==> src/rtl/popcount_acc_pipe.sv <==
// Pipelined masked popcount with valid/ready flow control and optional per-frame accumulator.
// Define POPCOUNT_ACC_EN to build the accumulator, saturation and sticky overflow logic.
module popcount_acc_pipe #(
  parameter int unsigned WIDTH = 32,
  parameter int unsigned STAGE = 2,
  parameter int unsigned ACC_W = 16
) (
  input  logic                     clk,
  input  logic                     rst,
  input  logic                     in_valid,
  output logic                     in_ready,
  input  logic [WIDTH-1:0]         in_data,
  input  logic [WIDTH-1:0]         in_mask,
  input  logic                     in_mode,
  input  logic                     in_last,
  output logic                     out_valid,
  input  logic                     out_ready,
  output logic [$clog2(WIDTH):0]   out_cnt,
  output logic                     out_last,
  output logic [ACC_W-1:0]         out_acc,
  output logic                     out_ovf
);

  localparam int unsigned LEVEL = $clog2(WIDTH);
  localparam int unsigned CNT_W = LEVEL + 1;
  // Safe modulus divisor when STAGE is 0 (fully combinational tree).
  localparam int unsigned STG   = (STAGE == 0) ? 1 : STAGE;

  logic             advance;
  logic [WIDTH-1:0] eff;

  // Every tree level is carried at full count width so no carry is lost.
  logic [CNT_W-1:0] lvl      [0:LEVEL][WIDTH];
  logic             lvl_vld  [0:LEVEL];
  logic             lvl_last [0:LEVEL];

  logic             out_valid_q;
  logic             out_last_q;
  logic [CNT_W-1:0] out_cnt_q;

  assign advance  = ~out_valid_q | out_ready;
  assign in_ready = advance;
  assign eff      = (in_mode ? ~in_data : in_data) & in_mask;

  for (genvar j = 0; j < WIDTH; j++) begin : g_leaf
    assign lvl[0][j] = {{(CNT_W-1){1'b0}}, eff[j]};
  end
  assign lvl_vld[0]  = in_valid;
  assign lvl_last[0] = in_last;

  for (genvar l = 1; l <= LEVEL; l++) begin : g_lvl
    localparam int unsigned N = WIDTH >> l;
    logic [CNT_W-1:0] sum [N];

    for (genvar j = 0; j < N; j++) begin : g_add
      assign sum[j] = lvl[l-1][2*j] + lvl[l-1][2*j+1];
    end

    if ((STAGE != 0) && ((l % STG) == 0)) begin : g_reg
      logic [CNT_W-1:0] sum_q [N];
      logic             vld_q;
      logic             last_q;

      always_ff @(posedge clk) begin
        if (rst) begin
          vld_q  <= 1'b0;
          last_q <= 1'b0;
          for (int j = 0; j < N; j++) sum_q[j] <= '0;
        end else if (advance) begin
          vld_q  <= lvl_vld[l-1];
          last_q <= lvl_last[l-1];
          sum_q  <= sum;
        end
      end

      for (genvar j = 0; j < N; j++) begin : g_out
        assign lvl[l][j] = sum_q[j];
      end
      assign lvl_vld[l]  = vld_q;
      assign lvl_last[l] = last_q;
    end else begin : g_comb
      for (genvar j = 0; j < N; j++) begin : g_out
        assign lvl[l][j] = sum[j];
      end
      assign lvl_vld[l]  = lvl_vld[l-1];
      assign lvl_last[l] = lvl_last[l-1];
    end

    for (genvar j = N; j < WIDTH; j++) begin : g_pad
      assign lvl[l][j] = '0;
    end
  end

  always_ff @(posedge clk) begin
    if (rst) begin
      out_valid_q <= 1'b0;
      out_last_q  <= 1'b0;
      out_cnt_q   <= '0;
    end else if (advance) begin
      out_valid_q <= lvl_vld[LEVEL];
      out_last_q  <= lvl_vld[LEVEL] & lvl_last[LEVEL];
      out_cnt_q   <= lvl_vld[LEVEL] ? lvl[LEVEL][0] : '0;
    end
  end

  assign out_valid = out_valid_q;
  assign out_last  = out_last_q;
  assign out_cnt   = out_cnt_q;

`ifdef POPCOUNT_ACC_EN
  logic [ACC_W-1:0] acc_q;
  logic [ACC_W-1:0] acc_base;
  logic             ovf_q;
  logic             ovf_base;
  logic             frame_done;
  logic [ACC_W:0]   acc_sum;

  // A held last beat is only replaced on advance, which implies it was accepted.
  always_comb begin
    frame_done = out_valid_q & out_last_q;
    acc_base   = frame_done ? '0 : acc_q;
    ovf_base   = frame_done ? 1'b0 : ovf_q;
    acc_sum    = {1'b0, acc_base} + (ACC_W+1)'(lvl[LEVEL][0]);
  end

  always_ff @(posedge clk) begin
    if (rst) begin
      acc_q <= '0;
      ovf_q <= 1'b0;
    end else if (advance) begin
      if (lvl_vld[LEVEL]) begin
        acc_q <= acc_sum[ACC_W] ? '1 : acc_sum[ACC_W-1:0];
        ovf_q <= ovf_base | acc_sum[ACC_W];
      end else begin
        acc_q <= acc_base;
        ovf_q <= ovf_base;
      end
    end
  end

  assign out_acc = acc_q;
  assign out_ovf = ovf_q;
`else
  assign out_acc = '0;
  assign out_ovf = 1'b0;
`endif

endmodule

==> config.mk <==
export PLATFORM = asap7
export DESIGN_NAME = popcount_acc_pipe
export DESIGN_NICKNAME = d
export VERILOG_FILES = /design/src/rtl/popcount_acc_pipe.sv
export SDC_FILE = /design/constraint.sdc
export NUM_CORES = 1
export LEC_CHECK = 0
export BUFFER_PORTS_ARGS = -buffer_cell BUFx2_ASAP7_75t_R
export CAP_MARGIN = 0
export CORE_MARGIN = 3
export CORE_UTILIZATION = 40
export CORNER = WC
export CTS_CLUSTER_DIAMETER = 40
export DETAILED_ROUTE_END_ITERATION = 10
export SYNTH_ARGS = -nofsm -noshare
export SYNTH_HDL_FRONTEND = slang
export SYNTH_SLANG_ARGS = --single-unit
==> constraint.sdc <==
# times in ps, capacitances in fF
create_clock -name clk -period 780 [get_ports clk]
set_input_delay 156 -clock clk [delete_from_list [all_inputs] [get_ports clk]]
set_output_delay 156 -clock clk [all_outputs]
set_load 2 [all_outputs]
==> results.cfg, run 1 <==
[finish]
synthToLayoutAreaGrowth_pct = 9.207
final_antenna_diode_count = 0
fin_area_sq_um = 66.92
layout-drive-gt1-share_pct = 44.85
nets = 629
final_cell_mix = 79 x BUFx2, 66 x INVx1, 46 x DFFHQNx1
final_core_utilization_pct = 45.75
layout_commonest_cell = BUFx2

[power_and_ir_drop]
netSwitchingFraction_pct = 31.71
p_leak_uw = 0.7115
power_report.internal_total_uw = 108.5
power-per-cell-area_nw_per_um2 = 2390
clock_power_share_pct = 18.3
power.net_switching_uw = 50.72
seq_power_share_pct = 42.4
combPwrFrac_pct = 39.3
worst_ir_drop_vdd_uv = 773.2
total_power_of_the_final_layout_uw = 160.0

[worst_setup_path]
worst-endpoint-required_ps = 858
crit_path_start = g_lvl[2].g_reg.sum_q[32]
worst-setup-path-type = reg2reg
critPathMaxFanout = 3
worst_r2r_startpoint = g_lvl[2].g_reg.sum_q[32]
startpoint_types = flip-flop
crit_path_end_kind = flip-flop
worst-endpoint-arrival_ps = 664

[clock_tree]
h-tree-depth = 2
cts_root_buf = BUFx4
cts_made_buffers = 5
postCtsSetupBuffers = 0
ctsResizeCount = 0
clkLatencyLatePin_ps = 83
cts_num_sinks = 46
cts_tree = done
cts.hold.buffers_added = 0
path_clk_slew_ps = 40
clk_path_buf_depth = 2

[drt]
detail-route-antenna-nets = 0
drt-wirelength-per-cell_um = 1.962
wirelength_um = 1240
m2Wirelength_um = 436
detail_route.iter0.violations = 109
route.detailed.vias_per_inst = 6.581
route.vias.total = 4159
m3_wirelength_um = 505
drt_first_pass_iters = 4
drt_drc_violations_left = 0
m4_wirelength_um = 190

[synth]
synth.area.top_cells = DFFHQNx1 22%, OA22x2 7.9%, XOR2x2 5.8%
post_synth_inst_count = 492
synth.yosys.seq_area_share_pct = 21.89
yosysWarnings = 1
ys_ff_latch = 46
post_synth_instance_area_sq_um = 61.28
netlist.top_cell.by_area = DFFHQNx1
yosysUniqueCellTypes = 32
yosysTopAreaCellShare_pct = 21.89
synthesis.area_per_instance_sq_um = 0.1246

[global_route]
grt_pass1_vias = 4124
grt_max_degree = 58
global_route_wire_length_before_repair_um = 2001
grtUsageTotal_pct = 4.444
grt.overflow.total = 0

[job]
max_cap_viol_count = 0

[place]
post_dp_cell_area_sq_um = 66.15
post-dp-hpwl_um = 1017
gp_routability_congestion = 0.5196
port_buffers = 78

[timing]
setup_tns_ps = 0
finalCriticalPeriod_ps = 586.5
max_slew.worst_pin.slew_ps = 239.0
timing_max_transition_violations_final = 0
timing.final.setup_violations = 0
hold_violations = 0
rsz0062_at_grt = no
worst_case_clock_skew_ps = 5.940
fmaxAchievable_mhz = 1705
hold_slack_ps = 98.32
timing.max_slew.rel_slack_pct = 25.32
period_share_pct = 75.19

[floorplan]
placementRows = 44
dieHeight_um = 18.38
floorplan.io_pins = 96
initial_utilization_pct = 41.90
die_width_um = 18.38
coreArea_sq_um = 146.3
dieArea_sq_um = 337.7

[min_path]
worstHoldPathType = reg2reg
hold_start = g_lvl[2].g_reg.sum_q[30]

[status]
status = complete, no violations
cell type report:
| class | instances | area, sq um |
|---|---|---|
| timing repair buffer | 80 | 5.847 |
| clock inverter | 2 | 0.1458 |
| inverter | 68 | 3.018 |
| multi-input combinational | 325 | 40.56 |
| clock buffer | 6 | 0.6269 |
| sequential | 46 | 13.41 |
| tie | 17 | 0.7436 |
| tap | 88 | 2.566 |
| fill | 793 | 79.34 |
worst max-delay path, stage by stage (launching register included):
cell      delay (ps)
DFFHQNx1         100
FAx1              98
INVx1             27
FAx1             134
FAx1              72
XOR2x2            50
XNOR2x2           52
OA211x2           48
synthesized netlist by cell type:
master	count
XOR2x1	8
OA31x2	8
NOR2x2	1
OR3x1	37
AO221x1	1
AOI21x1	19
XOR2x2	22
NAND2x1	26
INVx1	66
OR2x2	19
AOI22x1	16
OA22x2	33
OA211x2	29
BUFx12f	1
INVx2	1
BUFx6f	2
NOR2x1	7
DFFHQNx1	46
XNOR2x2	3
BUFx2	41
BUFx3	8
MAJx2	2
FAx1	16
TIELOx1	1
AO21x1	15
NAND3x1	16
OA21x2	15
AO21x2	10
XNOR2x1	8
INVx3	1
AND2x2	12
AND3x1	2
logic make-up after synthesis:
group | Yosys count | share of synthesized area [%]
xor gates and xnor gates | 41 | 11.11
DFF | 46 | 21.89
and+or+nand+nor | 120 | 19.13
adders and majority gates | 18 | 5.758
AOI/OAI and AO/OA | 146 | 30.19
buffers and inverters | 120 | 11.85
other | 1 | 0.07138
worst paths after layout:
path                                                  to  slack (ps)  depth (start not counted)
worst min-delay path            g_lvl[2].g_reg.sum_q[30]          98                          2
worst min register to register  g_lvl[2].g_reg.sum_q[30]          98                          2
worst max-delay path             g_lvl[4].g_reg.sum_q[9]         194                          7
worst max register to register   g_lvl[4].g_reg.sum_q[9]         194                          7
power by group through the flow:
stage | Combinational, uW | Clock, uW | Sequential, uW
2_1_floorplan | 54.8 | 0 | 69.3
3_3_place_gp | 62.0 | 0 | 70.2
3_5_place_dp | 63.0 | 0 | 70.2
4_1_cts | 63.1 | 29.9 | 67.9
5_1_grt | 66.6 | 31.4 | 68.2
6_report | 62.9 | 29.3 | 67.8
layer usage:
metal	GRT usage [%]	vias to the layer above	part of all wire [%]
M1	-	1676	-
M2	8.499	2227	35
M3	7.500	189	41
M4	3.633	67	15
M5	2.470	0	8.6
M6	0	0	0
M7	0	-	0
through the flow:
stage / cells / setup slack, ps
after floorplan: 508 / 201.3
after global placement: 624 / 210.9
after detailed placement: 624 / 199.8
after CTS: 632 / 194.4
after global routing: 632 / 165.0
final: 632 / 193.5
sequential cells by signal (all words and copies together), names as in the netlist:
signal and flops:
g_lvl.g_reg.sum_q 34, g_lvl.g_reg.last_q 2, g_lvl.g_reg.vld_q 2, out_last 1, out_cnt 6, out_valid 1
Note: power is estimated with default switching activity, not from simulation.
==> run 2: changes to the inputs <==
--- a/config.mk
+++ b/config.mk
@@ -5,6 +5,7 @@
 export SDC_FILE = /design/constraint.sdc
 export NUM_CORES = 1
 export LEC_CHECK = 0
+export ABC_AREA = 1
 export BUFFER_PORTS_ARGS = -buffer_cell BUFx2_ASAP7_75t_R
 export CAP_MARGIN = 0
 export CORE_MARGIN = 3
@@ -12,6 +13,7 @@
 export CORNER = WC
 export CTS_CLUSTER_DIAMETER = 40
 export DETAILED_ROUTE_END_ITERATION = 10
+export PLACE_DENSITY = 0.66
 export SYNTH_ARGS = -nofsm -noshare
 export SYNTH_HDL_FRONTEND = slang
 export SYNTH_SLANG_ARGS = --single-unit
==> constraint.sdc (replaced) <==
# times in ps, capacitances in fF
create_clock -name clk -period 495 [get_ports clk]
set_input_delay 99 -clock clk [delete_from_list [all_inputs] [get_ports clk]]
set_output_delay 99 -clock clk [all_outputs]
set_load 2 [all_outputs]
==> run 2 against run 1 <==
  * Clock-buffer cell count up 1
  * Clock power grew 52%
  * Critical endpoint is now g_lvl[4].g_reg.sum_q[3]
  * Synthesized area down 11%
  * Fmax up 9.9%
  * Final area is 7.1% lower
  * The run now ends with setup timing unresolved
  * Flip-flop and latch count did not move
  * Non-clock buffer count up 18
  * Die area fell by 7.8%
  * Via count fell by 16%
==> results.cfg, run 2 <==
[status]
status = complete, but fails checks
violations = setup timing

[place]
pre_cts_slack_ps = -50.18
gp_routability_congestion = 0.5254
port_buffers = 78
post-dp-hpwl_um = 897.6

[global_route]
grt_pass1_vias = 3530
groute.layer.m3.usage_pct = 6.971
globalRoutem4Util_pct = 3.546
most_congested_layer_reported_by_global_routing = M2
global_route_wire_length_before_repair_um = 1641
grt_max_degree = 39
grt.overflow.total = 0
m2_usage_pct = 7.397
grtUsageTotal_pct = 4.040

[worst_setup_path]
worst_r2r_startpoint = g_lvl[2].g_reg.sum_q[1]
critPathMaxFanout = 3
crit_path_end_kind = flip-flop
timing.critical_path.buf_inv = 2
path_delay_family = adder cells
worst-setup-path-type = reg2reg
crit_path_start = g_lvl[2].g_reg.sum_q[1]
critical-path-top-cell-by-count = FAx1
cpPeakStageDelay_ps = 132
crit_chain = INVx2, FAx1, FAx1, NAND2x1, INVx2, FAx1, XNOR2x2, OA21x2
worst-endpoint-arrival_ps = 614
critical_path_s_slowest_cell = FAx1
worst-endpoint-required_ps = 575
startpoint_types = flip-flop

[synth]
synth_common_cells = 57 x AOI21x1, 53 x INVx1, 46 x DFFHQNx1, 46 x NAND2x1, 33 x XOR2x2
yosysWarnings = 1
yosysUniqueCellTypes = 27
synth_flop_cell = DFFHQNx1
synth.area.top_cells = DFFHQNx1 25%, AOI21x1 12%, XOR2x2 9.8%
post_synth_instance_area_sq_um = 54.25
post_synth_inst_count = 435
yosysTopAreaCellShare_pct = 24.72
synthesis.area_per_instance_sq_um = 0.1247
ys_ff_latch = 46
async_flop_share_pct = 0
netlist.top_cell.by_area = DFFHQNx1
synth.yosys.seq_area_share_pct = 24.72
synth_most_common_cell = AOI21x1

[floorplan]
dieHeight_um = 17.65
coreArea_sq_um = 131.7
floorplan.io_pins = 96
dieArea_sq_um = 311.4
die_width_um = 17.65
placementRows = 42
initial_utilization_pct = 41.21

[clock_tree]
h-tree-depth = 2
clk_path_buf_depth = 2
cts_root_buf = BUFx4
cts_tree = done
clkLatencyLatePin_ps = 81
path_clk_slew_ps = 38
cts_made_buffers = 5
cts_num_sinks = 46

[drt]
route.detailed.vias_per_inst = 5.749
route.vias.total = 3478
detail_route.iter0.violations = 45
detail-route-antenna-nets = 0
drt_first_pass_iters = 4
wirelength_um = 1018
drt_drc_violations_left = 0
drt-wirelength-per-cell_um = 1.683

[finish]
layout-drive-gt1-share_pct = 41.27
top_register = g_lvl.g_reg.sum_q
nets = 606
layout_commonest_cell = BUFx2
largest_register_ffs = 34
synthToLayoutAreaGrowth_pct = 14.59
final_antenna_diode_count = 0
final_cell_mix = 94 x BUFx2, 57 x AOI21x1, 49 x INVx1

[timing]
worst_case_clock_skew_ps = 5.300
hold_slack_ps = 62.99
max_slew.worst_pin.slew_ps = 215.2
timing.final.setup_violations = 5
setup_tns_ps = -117.8
final.setup.worst_slack_ps = -38.73
timing.max_slew.rel_slack_pct = 32.76
fmaxAchievable_mhz = 1874
period_share_pct = 107.8
timing_max_transition_violations_final = 0
hold_violations = 0
finalCriticalPeriod_ps = 533.7
rsz0062_at_grt = yes

[min_path]
hold_start = in_valid
worstHoldPathType = in2reg

[power_and_ir_drop]
power-per-cell-area_nw_per_um2 = 4183
worst_ir_drop_vdd_uv = 1274
p_leak_uw = 0.6853

[job]
max_cap_viol_count = 0
## run 2: final timing paths
path / to / slack (ps) / depth (start not counted)
setup / recovery: g_lvl[4].g_reg.sum_q[3] / -39 / 8
hold / removal: g_lvl[2].g_reg.vld_q / 63 / 2
setup reg to reg: g_lvl[4].g_reg.sum_q[3] / -39 / 8
hold reg to reg: g_lvl[4].g_reg.last_q / 80 / 1
## run 2: logic make-up (layout without fill, tap and decap cells)
| kind of cell | count (synthesis) | in the layout | share of synthesized area (%) |
|---|---|---|---|
| buffers and inverters | 89 | 159 | 10.43 |
| and+or+nand+nor | 116 | 116 | 19.78 |
| adders and majority gates | 16 | 16 | 6.020 |
| AOI/OAI and AO/OA | 112 | 112 | 22.49 |
| DFF | 46 | 46 | 24.72 |
| other | 1 | 17 | 0.08062 |
| xor gates and xnor gates | 55 | 55 | 16.47 |
## run 2: per-stage QoR
step                total power [uW]  cell area (sq um)  instances  util, %
floorplan                      200.8              54.95        451        -
global placement               216.4              60.99        592    46.32
detailed placement             217.8              60.99        592    46.32
CTS                            262.3              62.14        605    47.20
global route                   270.3              62.17        605    47.22
finish                         260.1              62.17        605    47.22
## run 2: cell type report
type,count,area (sq um)
Clock inverter,1,0.07290
Tap cell,84,2.449
Multi-Input combinational cell,299,35.14
Tie cell,17,0.7436
Sequential cell,46,13.41
Clock buffer,7,0.6561
Inverter,53,2.377
Fill cell,699,69.49
Timing Repair Buffer,98,7.319
## run 2: timing repair
action                                 4_1_cts  5_1_grt
setup buffers                                5        2
resized for setup                            2        2
hold buffers                                 0        0
pin swaps                                    6        6
setup endpoints to repair                    5        8
endpoints found under the hold margin        0        0
## run 2: layer usage
layer,wire [um],part of all wire (%),vias up
M3,413,41,149
M6,0,0,0
M2,331,33,1803
M5,101,9.9,0
M7,0,0,-
M4,172,17,59
M1,-,-,1467
## run 2: worst reg2reg max path, stage delays in order, from the launching register on
cell and delay (ps):
DFFHQNx1 90, INVx2 19, FAx1 94, FAx1 132, NAND2x1 37, INVx2 20, FAx1 38, XNOR2x2 65
OA21x2 36
## run 2: power by group
part           internal (uW)  total, uW  switching (uW)  leakage, uW
combinational           56.3        108            51.4        0.550
clock                   18.0       44.4            26.4       0.0112
sequential               101        107            6.16        0.124
==> run 3: changes to the inputs <==
--- a/config.mk
+++ b/config.mk
@@ -7,13 +7,14 @@
 export LEC_CHECK = 0
 export ABC_AREA = 1
 export BUFFER_PORTS_ARGS = -buffer_cell BUFx2_ASAP7_75t_R
-export CAP_MARGIN = 0
+export CAP_MARGIN = 20
 export CORE_MARGIN = 3
 export CORE_UTILIZATION = 40
 export CORNER = WC
 export CTS_CLUSTER_DIAMETER = 40
 export DETAILED_ROUTE_END_ITERATION = 10
-export PLACE_DENSITY = 0.66
+export PLACE_DENSITY = 0.77
+export SKIP_LAST_GASP = 1
 export SYNTH_ARGS = -nofsm -noshare
 export SYNTH_HDL_FRONTEND = slang
 export SYNTH_SLANG_ARGS = --single-unit
==> run 3 against run 2 <==
  * The run still ends with setup timing unresolved
  * Largest power group unchanged
  * Global-route usage increased by 0.079 points
  * Worst setup slack improved by 5.7 ps
  * Core utilization increased by 0.21 points
  * Clock skew increased by 0.42 ps
  * Total power increased by 3.2%
  * Final area increased by 0.45%
  * Non-clock buffer count increased by 1
  * Sequential power about the same
  * Largest cell class unchanged
==> results.cfg, run 3 (synthesized netlist as in run 2, its figures left out) <==
[clock_tree]
cts.hold.buffers_added = 0
h-tree-depth = 2
cts_tree = done
clkLatencyLatePin_ps = 83
clk_path_buf_depth = 2
cts_root_buf = BUFx4
cts_made_buffers = 5
cts_num_sinks = 46
path_clk_slew_ps = 39

[worst_setup_path]
worst-endpoint-required_ps = 574
reg2reg_depth = 8
worst-endpoint-arrival_ps = 607
startpoint_types = flip-flop
crit_path_end_kind = flip-flop
worst-setup-path-type = reg2reg
critPathMaxFanout = 3

[place]
gp_routability_congestion = 0.5377
post_dp_cell_area_sq_um = 60.77
port_buffers = 78
post-dp-hpwl_um = 907.9

[min_path]
whs_path_cells = 3
worstHoldPathType = in2reg

[power_and_ir_drop]
seq_power_share_pct = 40.0
power_report.internal_total_uw = 183.2
combPwrFrac_pct = 40.6
power.net_switching_uw = 84.61
total_power_of_the_final_layout_uw = 268.5
power-per-cell-area_nw_per_um2 = 4300
netSwitchingFraction_pct = 31.51
p_leak_uw = 0.6925
worst_ir_drop_vdd_uv = 1595
clock_power_share_pct = 19.3

[global_route]
grt.overflow.total = 0
grt_max_degree = 49
global_route_wire_length_before_repair_um = 1674
grt_pass1_vias = 3620
grtUsageTotal_pct = 4.119

[timing]
timing.final.setup_violations = 5
timing.max_slew.rel_slack_pct = 34.83
period_share_pct = 106.7
max_slew.worst_pin.slew_ps = 208.5
timing_max_transition_violations_final = 0
rsz0062_at_grt = yes
final.setup.worst_slack_ps = -33.05
worst_case_clock_skew_ps = 5.720
hold_slack_ps = 50.93
fmaxAchievable_mhz = 1894
finalCriticalPeriod_ps = 528.1
hold_violations = 0

[status]
status = complete, but fails checks
violations = setup timing

[finish]
top_register = g_lvl.g_reg.sum_q
final_antenna_diode_count = 0
fin_area_sq_um = 62.45
synthToLayoutAreaGrowth_pct = 15.10
largest_register_ffs = 34
nets = 607
layout-drive-gt1-share_pct = 41.57
layout_commonest_cell = BUFx2
final_cell_mix = 93 x BUFx2, 57 x AOI21x1, 48 x INVx1

[drt]
m4_wirelength_um = 169
drt-wirelength-per-cell_um = 1.715
wirelength_um = 1039
drt_drc_violations_left = 0
route.vias.total = 3526
m3_wirelength_um = 426
drt_first_pass_iters = 3
m2Wirelength_um = 328
route.detailed.vias_per_inst = 5.818
detail-route-antenna-nets = 0
detail_route.iter0.violations = 65

[floorplan]
dieHeight_um = 17.65
floorplan.io_pins = 96
initial_utilization_pct = 41.21
coreArea_sq_um = 131.7
placementRows = 42
die_width_um = 17.65
dieArea_sq_um = 311.4

[job]
max_cap_viol_count = 0
==> run 3: critical path, stage by stage (launching register included) <==
cell and delay, ps:
DFFHQNx1 90, INVx2 19, FAx1 92, FAx1 128
NAND2x1 38, INVx2 20, FAx1 36, XNOR2x2 64
OA21x2 35
==> run 3: layout make-up <==
class,instances,area [sq um]
clock buffer,8,0.9040
fill,658,69.21
inverter,53,2.391
multi-input combinational,299,35.14
sequential,46,13.41
tap,84,2.449
tie,17,0.7436
timing repair buffer,99,7.407
==> run 3: final timing paths <==
check	start	end	slack [ps]
setup / recovery	g_lvl[2].g_reg.sum_q[7]	g_lvl[4].g_reg.sum_q[3]	-33
setup reg to reg	g_lvl[2].g_reg.sum_q[7]	g_lvl[4].g_reg.sum_q[3]	-33
hold reg to reg	g_lvl[2].g_reg.last_q	g_lvl[4].g_reg.last_q	81
hold / removal	rst	g_lvl[4].g_reg.last_q	51
==> run 3: routing by layer <==
layer  global-route usage [%]  up-vias  part of all wire [%]
M7                          0        -                     0
M6                          0        0                     0
M5                      2.569        0                    11
M4                      3.381       50                    16
M3                      7.146      167                    41
M2                      7.436     1842                    32
M1                          -     1467                     -
==> run 3: timing repair <==
action / 4_1_cts / 5_1_grt
resized for setup: 2 / 4
pin swaps: 6 / 7
setup buffers: 9 / 4
endpoints found under the setup margin: 5 / 7
==> run 3: per-stage QoR <==
step	utilization, %	std cells	setup TNS [ps]	setup slack (ps)
CTS	47.34	605	-116.5	-36.53
global placement	46.16	589	-56.33	-30.88
global route	47.43	606	-274.8	-59.45
finish	47.43	606	-118.9	-33.05
detailed placement	46.16	589	-133.1	-47.71
floorplan	-	451	-20.71	-16.10
==> run 3: power by group through the flow <==
stage / Combinational (uW) / Sequential [uW] / Clock [uW]
2_1_floorplan: 90.1 / 111 / 0
3_3_place_gp: 105 / 111 / 0
3_5_place_dp: 106 / 111 / 0
4_1_cts: 110 / 108 / 52.5
5_1_grt: 116 / 108 / 54.8
6_report: 109 / 108 / 51.9
